--- src/rtl/ex_unit.sv ---
// SimpleRISC execute stage: single-cycle ALU/branch ops plus a 32-step iterative mul/div/mod engine.
// Define EX_FAST_MUL_EN to move mul onto a combinational multiplier and the single-cycle path.
//
// state  | meaning
// IDLE   | waiting for start; busy=0
// ITER   | one radix-2 mul/div step per cycle, count 0..31
// FIN    | outputs already written; done=1 for this one cycle
module ex_unit (
  input  logic        clk,
  input  logic        reset,
  input  logic        start,
  input  logic [5:0]  opcode_and_I,
  input  logic [31:0] op1,
  input  logic [31:0] op2,
  input  logic [31:0] immx,
  input  logic [31:0] branchTarget,
  output logic        busy,
  output logic        done,
  output logic [31:0] aluResult,
  output logic        flagE,
  output logic        flagGT,
  output logic        isBranchTaken,
  output logic [31:0] branchPC
);

  localparam logic [4:0] OP_ADD  = 5'b00000;
  localparam logic [4:0] OP_SUB  = 5'b00001;
  localparam logic [4:0] OP_MUL  = 5'b00010;
  localparam logic [4:0] OP_DIV  = 5'b00011;
  localparam logic [4:0] OP_MOD  = 5'b00100;
  localparam logic [4:0] OP_CMP  = 5'b00101;
  localparam logic [4:0] OP_AND  = 5'b00110;
  localparam logic [4:0] OP_OR   = 5'b00111;
  localparam logic [4:0] OP_NOT  = 5'b01000;
  localparam logic [4:0] OP_MOV  = 5'b01001;
  localparam logic [4:0] OP_LSL  = 5'b01010;
  localparam logic [4:0] OP_LSR  = 5'b01011;
  localparam logic [4:0] OP_ASR  = 5'b01100;
  localparam logic [4:0] OP_LD   = 5'b01110;
  localparam logic [4:0] OP_ST   = 5'b01111;
  localparam logic [4:0] OP_BEQ  = 5'b10000;
  localparam logic [4:0] OP_BGT  = 5'b10001;
  localparam logic [4:0] OP_B    = 5'b10010;
  localparam logic [4:0] OP_CALL = 5'b10011;
  localparam logic [4:0] OP_RET  = 5'b10100;

  typedef enum logic [1:0] {S_IDLE, S_ITER, S_FIN} state_t;

  state_t      state, state_nxt;
  logic        accept;
  logic        iter_in;
  logic [4:0]  op_in;
  logic [31:0] b_in;
  logic [31:0] abs_a, abs_b;
  logic [31:0] single_res;
  logic        taken_in;

  logic [4:0]  lat_op;
  logic [31:0] lat_a;
  logic [31:0] lat_bt;
  logic        lat_sa, lat_sb, lat_bz;
  logic [4:0]  count;
  logic [31:0] it_acc, it_a, it_b;
  logic [31:0] step_acc, step_a, step_b;
  logic [32:0] shifted;
  logic        ge;
  logic [31:0] iter_res;

  assign op_in = opcode_and_I[5:1];
  assign b_in  = opcode_and_I[0] ? immx : op2;
  assign abs_a = op1[31]  ? -op1  : op1;
  assign abs_b = b_in[31] ? -b_in : b_in;

`ifdef EX_FAST_MUL_EN
  assign iter_in = (op_in == OP_DIV) || (op_in == OP_MOD);
`else
  assign iter_in = (op_in == OP_MUL) || (op_in == OP_DIV) || (op_in == OP_MOD);
`endif

  assign busy = (state != S_IDLE);
  assign done = (state == S_FIN);

  always_ff @(posedge clk) begin
    if (reset) state <= S_IDLE;
    else       state <= state_nxt;
  end

  always_comb begin
    state_nxt = state;
    accept    = 1'b0;
    case (state)
      S_IDLE: begin
        if (start) begin
          accept    = 1'b1;
          state_nxt = iter_in ? S_ITER : S_FIN;
        end
      end
      S_ITER:  if (count == 5'd31) state_nxt = S_FIN;
      S_FIN:   state_nxt = S_IDLE;
      default: state_nxt = S_IDLE;
    endcase
  end

  always_comb begin
    single_res = '0;
    case (op_in)
      OP_ADD, OP_LD, OP_ST: single_res = op1 + b_in;
      OP_SUB:  single_res = op1 - b_in;
      OP_AND:  single_res = op1 & b_in;
      OP_OR:   single_res = op1 | b_in;
      OP_NOT:  single_res = ~b_in;
      OP_MOV:  single_res = b_in;
      OP_LSL:  single_res = op1 << b_in[4:0];
      OP_LSR:  single_res = op1 >> b_in[4:0];
      OP_ASR:  single_res = $unsigned($signed(op1) >>> b_in[4:0]);
`ifdef EX_FAST_MUL_EN
      OP_MUL:  single_res = op1 * b_in;
`endif
      default: single_res = '0;
    endcase
  end

  always_comb begin
    taken_in = 1'b0;
    case (op_in)
      OP_B, OP_CALL, OP_RET: taken_in = 1'b1;
      OP_BEQ:  taken_in = flagE;
      OP_BGT:  taken_in = flagGT;
      default: taken_in = 1'b0;
    endcase
  end

  // mul: it_a = shifted multiplicand, it_b = multiplier. div/mod: it_acc = remainder,
  // it_a = dividend shifting out / quotient shifting in, it_b = divisor.
  assign shifted = {it_acc, it_a[31]};
  assign ge      = (shifted >= {1'b0, it_b});

  always_comb begin
    step_acc = it_acc;
    step_a   = it_a;
    step_b   = it_b;
    if (lat_op == OP_MUL) begin
      step_acc = it_b[0] ? (it_acc + it_a) : it_acc;
      step_a   = it_a << 1;
      step_b   = it_b >> 1;
    end else begin
      step_acc = ge ? (shifted[31:0] - it_b) : shifted[31:0];
      step_a   = {it_a[30:0], ge};
    end
  end

  always_comb begin
    iter_res = '0;
    case (lat_op)
      OP_MUL:  iter_res = (lat_sa ^ lat_sb) ? -step_acc : step_acc;
      OP_DIV:  iter_res = lat_bz ? 32'd0 : ((lat_sa ^ lat_sb) ? -step_a : step_a);
      OP_MOD:  iter_res = lat_bz ? lat_a : (lat_sa ? -step_acc : step_acc);
      default: iter_res = '0;
    endcase
  end

  always_ff @(posedge clk) begin
    if (reset) begin
      aluResult     <= '0;
      flagE         <= 1'b0;
      flagGT        <= 1'b0;
      isBranchTaken <= 1'b0;
      branchPC      <= '0;
      lat_op        <= '0;
      lat_a         <= '0;
      lat_bt        <= '0;
      lat_sa        <= 1'b0;
      lat_sb        <= 1'b0;
      lat_bz        <= 1'b0;
      count         <= '0;
      it_acc        <= '0;
      it_a          <= '0;
      it_b          <= '0;
    end else begin
      if (accept) begin
        lat_op <= op_in;
        lat_a  <= op1;
        lat_bt <= branchTarget;
        lat_sa <= op1[31];
        lat_sb <= b_in[31];
        lat_bz <= (b_in == 32'd0);
        it_acc <= '0;
        it_a   <= abs_a;
        it_b   <= abs_b;
        count  <= '0;
        // Single-cycle ops are written on the accept edge so they are valid in the FIN cycle.
        if (!iter_in) begin
          aluResult     <= single_res;
          isBranchTaken <= taken_in;
          branchPC      <= (op_in == OP_RET) ? op1 : branchTarget;
          if (op_in == OP_CMP) begin
            flagE  <= (op1 == b_in);
            flagGT <= ($signed(op1) > $signed(b_in));
          end
        end
      end
      if (state == S_ITER) begin
        count  <= count + 5'd1;
        it_acc <= step_acc;
        it_a   <= step_a;
        it_b   <= step_b;
        if (count == 5'd31) begin
          aluResult     <= iter_res;
          isBranchTaken <= 1'b0;
          branchPC      <= lat_bt;
        end
      end
    end
  end

endmodule

--- config.mk ---
export PLATFORM = ihp-sg13g2
export DESIGN_NAME = ex_unit
export DESIGN_NICKNAME = d
export VERILOG_FILES = /design/src/rtl/ex_unit.sv
export SDC_FILE = /design/constraint.sdc
export NUM_CORES = 2
export LEC_CHECK = 0
export BUFFER_PORTS_ARGS = -buffer_cell sg13g2_buf_2
export CORE_ASPECT_RATIO = 0.6
export CORE_MARGIN = 35
export CORE_UTILIZATION = 58
export DETAILED_ROUTE_END_ITERATION = 16
export PLACE_DENSITY = 0.85
export SLEW_MARGIN = 5
export SYNTH_ARGS = -nofsm -noshare
export SYNTH_HDL_FRONTEND = slang
export SYNTH_SLANG_ARGS = --single-unit
--- constraint.sdc ---
create_clock -name clk -period 3.5 [get_ports clk]
set_clock_uncertainty 0.15 [all_clocks]
set_input_delay 0.35 -clock clk [delete_from_list [all_inputs] [get_ports clk]]
set_output_delay 0.35 -clock clk [all_outputs]
set_load 0.02 [all_outputs]
Yosys cells after proc, flatten, opt, wreduce, memory -nomap -nowiden
Cells that the tools add are included.
W data, S select, Z words.

storage, ports and cells
  word-level logic and storage cells = 119
  output and inout port bits = 69
  input port bits = 137
  register bits after elaboration = 242

operators by class
  eq/ne operators = 29
  reduce and logical (&&, ||, !) cells = 12
  bitwise logic cells = 5
  shifts and indexed selects = 3
  add/sub/neg operators = 9
  magnitude comparators = 2
  multiplexer cells = 43

operators with widths
  kind                  number
  $mux W32              27
  $pmux W32 S9          1
  $neg A32 Y32          4
  $pmux W32 S3          1
  $add A32 B32 Y32      2
  $sub A32 B32 Y32      2
  $eq A5 B4 Y1 const B  7
  $ge A33 B32 Y1        1
  $and A32 B32 Y32      1
  $eq A32 B32 Y1        1
  $gt A32 B32 Y1        1
  $logic_not A32 Y1     1
  $not A32 Y32          1
  $or A32 B32 Y32       1
  $shl A32 B5 Y32       1
  $shr A32 B5 Y32       1
  $sshr A32 B5 Y32      1
  $eq A5 B5 Y1 const B  6
  $eq A5 B3 Y1 const B  5
  $eq A5 B2 Y1 const B  4
  $mux W5               2
  $mux W1               7
  $mux W2               3
  $reduce_or A3 Y1      2
  other kinds (16)      20

Logic depth before layout (Yosys ltp)
  depth after elaboration = 9
  gate-level depth with buffers = 27
  gate-level depth less buffers = 18

Least setup slack after synthesis
Ideal clock, no wire load.

  path type = register to register
  from = register it_b[0]
  to = register aluResult[31]
  cell stages (with the launch flop) = 27
  clock period less this slack = 3.419 ns
  path buffers = 8
  arrival time = 3.130 ns
  setup time = 0.139 ns
  data required time = 3.211 ns
  setup slack = 0.081 ns
  path through = dfrbpq_1 buf_8 nor2b_2 a221oi_1 o21ai_1 buf_4 a21o_1 buf_8 a21o_2 buf_8 a21o_2 buf_8 nand2_1 buf_2 a21o_1 nand4_1 a221oi_1 nand4_1 buf_4 nor4_2 and4_1 buf_8 nand2_2 o21ai_1 xor2_1 a221oi_1 a221oi_1

between the ends
  longest elaborated chain between the ends = 9
  elaborated cells on any way between the ends = 16
  those cells by class = add/sub (3); order compare (1); mux (12)

ends and longest elaborated chain
  item                                                RTL line  RTL
  from (decl)                                         63        logic [31:0] it_acc, it_a, it_b;
  from (signal assigned)                              189       it_b <= abs_b;
  from (signal assigned)                              206       it_b <= step_b;
  $sub A32 B32 Y32 or $ge A33 B32 Y1 (tied branches)  147, 136
  $mux W32                                            147       step_acc = ge ? (shifted[31:0] - it_b) : shifted[31:0];
  $mux W32                                            142       if (lat_op == OP_MUL) begin
  $neg A32 Y32                                        155, 157
  $mux W32 (2 in a row)                               157       OP_MOD: iter_res = lat_bz ? lat_a : (lat_sa ? -step_acc : step_acc);
  $pmux W32 S3 *                                      154       case (lat_op)
  $mux W32 *                                          207       if (count == 5'd31) begin
  $mux W32 *                                          202       if (state == S_ITER) begin
  to (signal assigned)                                193       aluResult <= single_res;
  to (signal assigned)                                208       aluResult <= iter_res;
  to (decl)                                           19        output logic [31:0] aluResult,

Mark *: on every way between the ends. The rest lies on a longest branch, timed or not.
A chain may end at the register's enable or synchronous reset.

Worst setup path after layout
  from = input port opcode_and_I[0]
  to = register aluResult[30]

between the ends
  longest elaborated chain between the ends = 7
  elaborated cells on any way between the ends = 14
  those cells by class = add/sub (2); shift (3); mux (6); bitwise (3)

ends and longest elaborated chain
  item                                      RTL line  RTL
  from (decl)                               12        input logic [5:0] opcode_and_I,
  $mux W32 *                                70        assign b_in = opcode_and_I[0] ? immx : op2;
  $sub A32 B32 Y32 (tied with other cells)  108       OP_SUB: single_res = op1 - b_in;
  $pmux W32 S9 *                            106       case (op_in)
  $mux W32 *                                192       if (!iter_in) begin
  $mux W32 *                                180       if (accept) begin
  $mux W32                                  207
  $mux W32 *                                202

Marks and branches as above.

==> summary.txt <==
Outcome
  • Run status: finished, violations left
  • Violations in the final reports: negative setup slack

STA
  • Smallest hold slack: 100 ps
  • Slew margin rel.: 76.5%
  • Worst-Margin Slew: 589 ps
  • RSZ-0062 raised after global routing: true
  • Total setup violations reported at the end of the flow: 10
  • Number of max-fanout violations in the final report: 0
  • Final worst-path setup slack: -168 ps
  • Achievable Freq: 0.273 GHz
  • Accumulated negative setup slack: -788 ps
  • Final worst path period need: 3670 ps
  • Max-slew violation total from the final report: 0
  • Hold Violations, Final: 0
  • Tcrit/Tclk final: 105%

Hold path
  • Hold endpoint: lat_bt[15]
  • Hold Path Stages: 3
  • Type of the most critical hold path: input pin to flop
  • Hold path start: branchTarget[15]

Flow run
  • Max-capacitance violation count: 0

Clock tree
  • Total CTS buffers: 40
  • Source-to-sink clock delay at the later pin of the worst-skew pair: around 280 ps
  • CTS H-tree depth: 3
  • Root Buffer: buf_16
  • TritonCTS clock tree: built
  • CTS clock-pin slew for the worst setup and hold paths: 30 ps
  • Max Root-Sink Buffers: 3
  • Sinks on the clock net: 241

Floorplan
  • Starting utilization of the core area: around three fifths
  • Ports: between 200 and 250
  • Vertical die dimension: 306 µm
  • Standard-cell row count: 61
  • Core region area: 90500 µm²
  • TAP cells: 0
  • Die outline width: 463 µm
  • Floorplan die area: 142000 µm²

Final layout
  • Finished Core Util: a little under 70%
  • Area added between synthesis and finish: 14.3%
  • Count of placed standard cells in the final layout, fillers left out: 5352
  • Fin area: roughly 61000 µm²
  • Final nets: 5487
  • Fraction of layout instances using a drive strength above 1: about 7.7%

Route
  • Residual DRC: 0
  • Via-per-instance ratio: 7.05
  • Routed length per placed instance: 34.1 µm
  • Total length of routed wires: 182000 µm
  • DRT iter0 DRCs: around 4100
  • Via total after detailed routing: ~38000
  • Post-DRT Antenna Nets: 0
  • Number of optimization iterations in the first detailed-route pass: 5

Power and ir drop
  • Power Dens Cells: 155 nW/µm²
  • IR drop worst, VDD: 6.12 mV
  • Total power: 9.56 mW
  • Static power due to leakage: 2140 nW

Worst setup path
  • Crit Reg-Reg Endpoint: aluResult[29]
  • Critical Path Source Type: input pin
  • Crit-path max FO: 8
  • Worst Setup Path Type: input pin to flop
  • Crit. End Element: flop
  • R2r startpoint: it_acc[0]
  • Count of cells along the worst register-to-register path: 23
  • Data required time of the worst path: 3490 ps
  • Setup slack, reg-to-reg: -160 ps
  • CP arrival: 3660 ps
  • Worst Setup SP: opcode_and_I[0]

Placed design
  • Placed Instance Area: 59000 µm²
  • Count of input and output buffers: about 200
  • Placed Cells: 5279
  • Worst setup timing slack at the placement stage: -356 ps
  • Routability cong.: just under 0.8
  • Post-DP HPWL: 151000 µm

Global routing
  • Overall routing resource usage: roughly 16%
  • Maximum number of pins on one net before global-route repair: 9
  • Vias in the first global route: 35800
  • Global-route wire length before repair: approximately 260000 µm
  • Total gr overflow: 0
  • Number of antenna violations at the first check in global routing: 0

Synth
  • Synth warnings: 1
  • FF+latch count, synth: 241
  • Number of standard cells after synthesis: between 4000 and 5000
  • Synth unique cells: 39
  • Syn Area/Cell: 11.8 µm²
  • Sequential-to-total area share from yosys stat: a little over a fifth
  • Synthesized area: between 50000 and 60000 µm²
[worst max path at each step]
stage	cells past startpoint	slack (ps)	endpoint
after CTS	24	0.4	aluResult[28]
after detailed placement	22	-360	aluResult[30]
final	22	-170	aluResult[30]
after global routing	22	-270	aluResult[31]
after global placement	21	-140	aluResult[25]
after floorplan	26	80	aluResult[31]
[critical path, stage by stage]
cell and delay [ps]:
buf_2 120, buf_8 110, buf_1 240, mux2_1 320
a22oi_1 250, nor3_2 110, nor4_2 210, or3_1 130
a22oi_1 60, a21o_1 180, nor3_1 190, nor4_2 100
buf_1 130, nand3_1 70, nand3_1 130, a22oi_1 170
o21ai_1 70, and2_1 100, xnor2_1 140, a221oi_1 240
nand2b_1 140, a221oi_1 80
[per-layer routing]
layer / vias up / wire length [µm] / global-route usage (%)
Metal1: 17200 / - / -
Metal2: 16800 / 65500 / 30.6
Metal3: 3125 / 86500 / 28.5
Metal4: 610 / 19800 / 1.73
Metal5: - / 10500 / 2.53
[final cells by class]
cell class              instances  area, µm²
inverters                     134        733
clock inverters                 1       5.44
clock buffers                  42       1910
flip-flops and latches        241      11800
multi-input cells            3568      36300
fillers                      4667      29000
repair buffers               1124       8990
tie cells                     241       1750
diodes                          1       5.44
[Yosys cell counts]
cell / count / share of area [%]
a21oi_2: 3 / 0.081
buf_8: 22 / 0.97
buf_2: 53 / 0.89
nand3b_1: 29 / 0.68
nor4_1: 56 / 1.1
nand2_1: 694 / 9.4
inv_2: 2 / 0.027
buf_16: 1 / 0.084
dfrbpq_1: 241 / 22
or4_1: 12 / 0.32
inv_1: 132 / 1.3
buf_1: 516 / 7.0
and2_1: 63 / 1.1
and3_1: 19 / 0.45
nor4_2: 5 / 0.20
a221oi_1: 151 / 4.1
nor3_1: 121 / 2.0
mux2_1: 143 / 4.8
nand2b_1: 82 / 1.4
and4_1: 13 / 0.35
nor2b_1: 72 / 1.2
buf_4: 27 / 0.73
a22oi_1: 166 / 3.3
nand3_1: 85 / 1.4
or3_1: 32 / 0.76
nand2_2: 2 / 0.040
mux4_1: 18 / 1.3
tiehi: 1 / 0.013
a21o_1: 75 / 1.8
xnor2_1: 253 / 6.8
xor2_1: 67 / 1.8
or2_1: 40 / 0.67
a21o_2: 3 / 0.081
o21ai_1: 456 / 7.7
a21oi_1: 421 / 7.1
nor3_2: 5 / 0.15
nor2b_2: 4 / 0.094
nand4_1: 47 / 0.95
nor2_1: 431 / 5.8
[layout by cell type (no fill, tap or decap), drive strengths merged, types with 76 or more instances in the layout]
cell and instances:
buf 1166, nand2 696, o21ai 456, nor2 431
a21oi 424, xnor2 253, tiehi 241, dfrbpq 241
a22oi 166, a221oi 151, mux2 143, inv 135
nor3 126, nand3 85, nand2b 82, a21o 78
nor2b 76
[registers in the layout, summed over array words and instances (netlist names), 2 cells and up]
signal and cells:
branchPC 32, lat_op 5, lat_a 32, aluResult 32, count 5, state 2, lat_bt 32, it_b 32
it_acc 32, it_a 32
[cell families after synthesis]
group	count (synthesis)	synth area share, %
AND/OR/NAND/NOR	1812	28.1
AO/OA/AOI/OAI	1275	24.2
buffers and inverters	753	11.0
XOR/XNOR	320	8.64
flip-flops	241	22.0
other	1	0.0135
multiplexers	161	6.10
[power breakdown]
group	total [mW]	internal [mW]	switching [mW]
Clock	2.68	1.75	0.935
Sequential	4.02	3.93	0.0872
Combinational	2.86	1.04	1.82
Total	9.56	6.72	2.84
[repair_timing]
| action | in CTS | in global routing |
|---|---|---|
| gates resized for setup | 29 | 33 |
| pin swaps | 35 | 40 |
| endpoints found under the setup margin | 9 | 22 |
| cloned | 0 | 0 |
| hold buffers | 0 | 0 |
| setup buffers | 17 | 13 |
(Power assumes the default switching activity.)
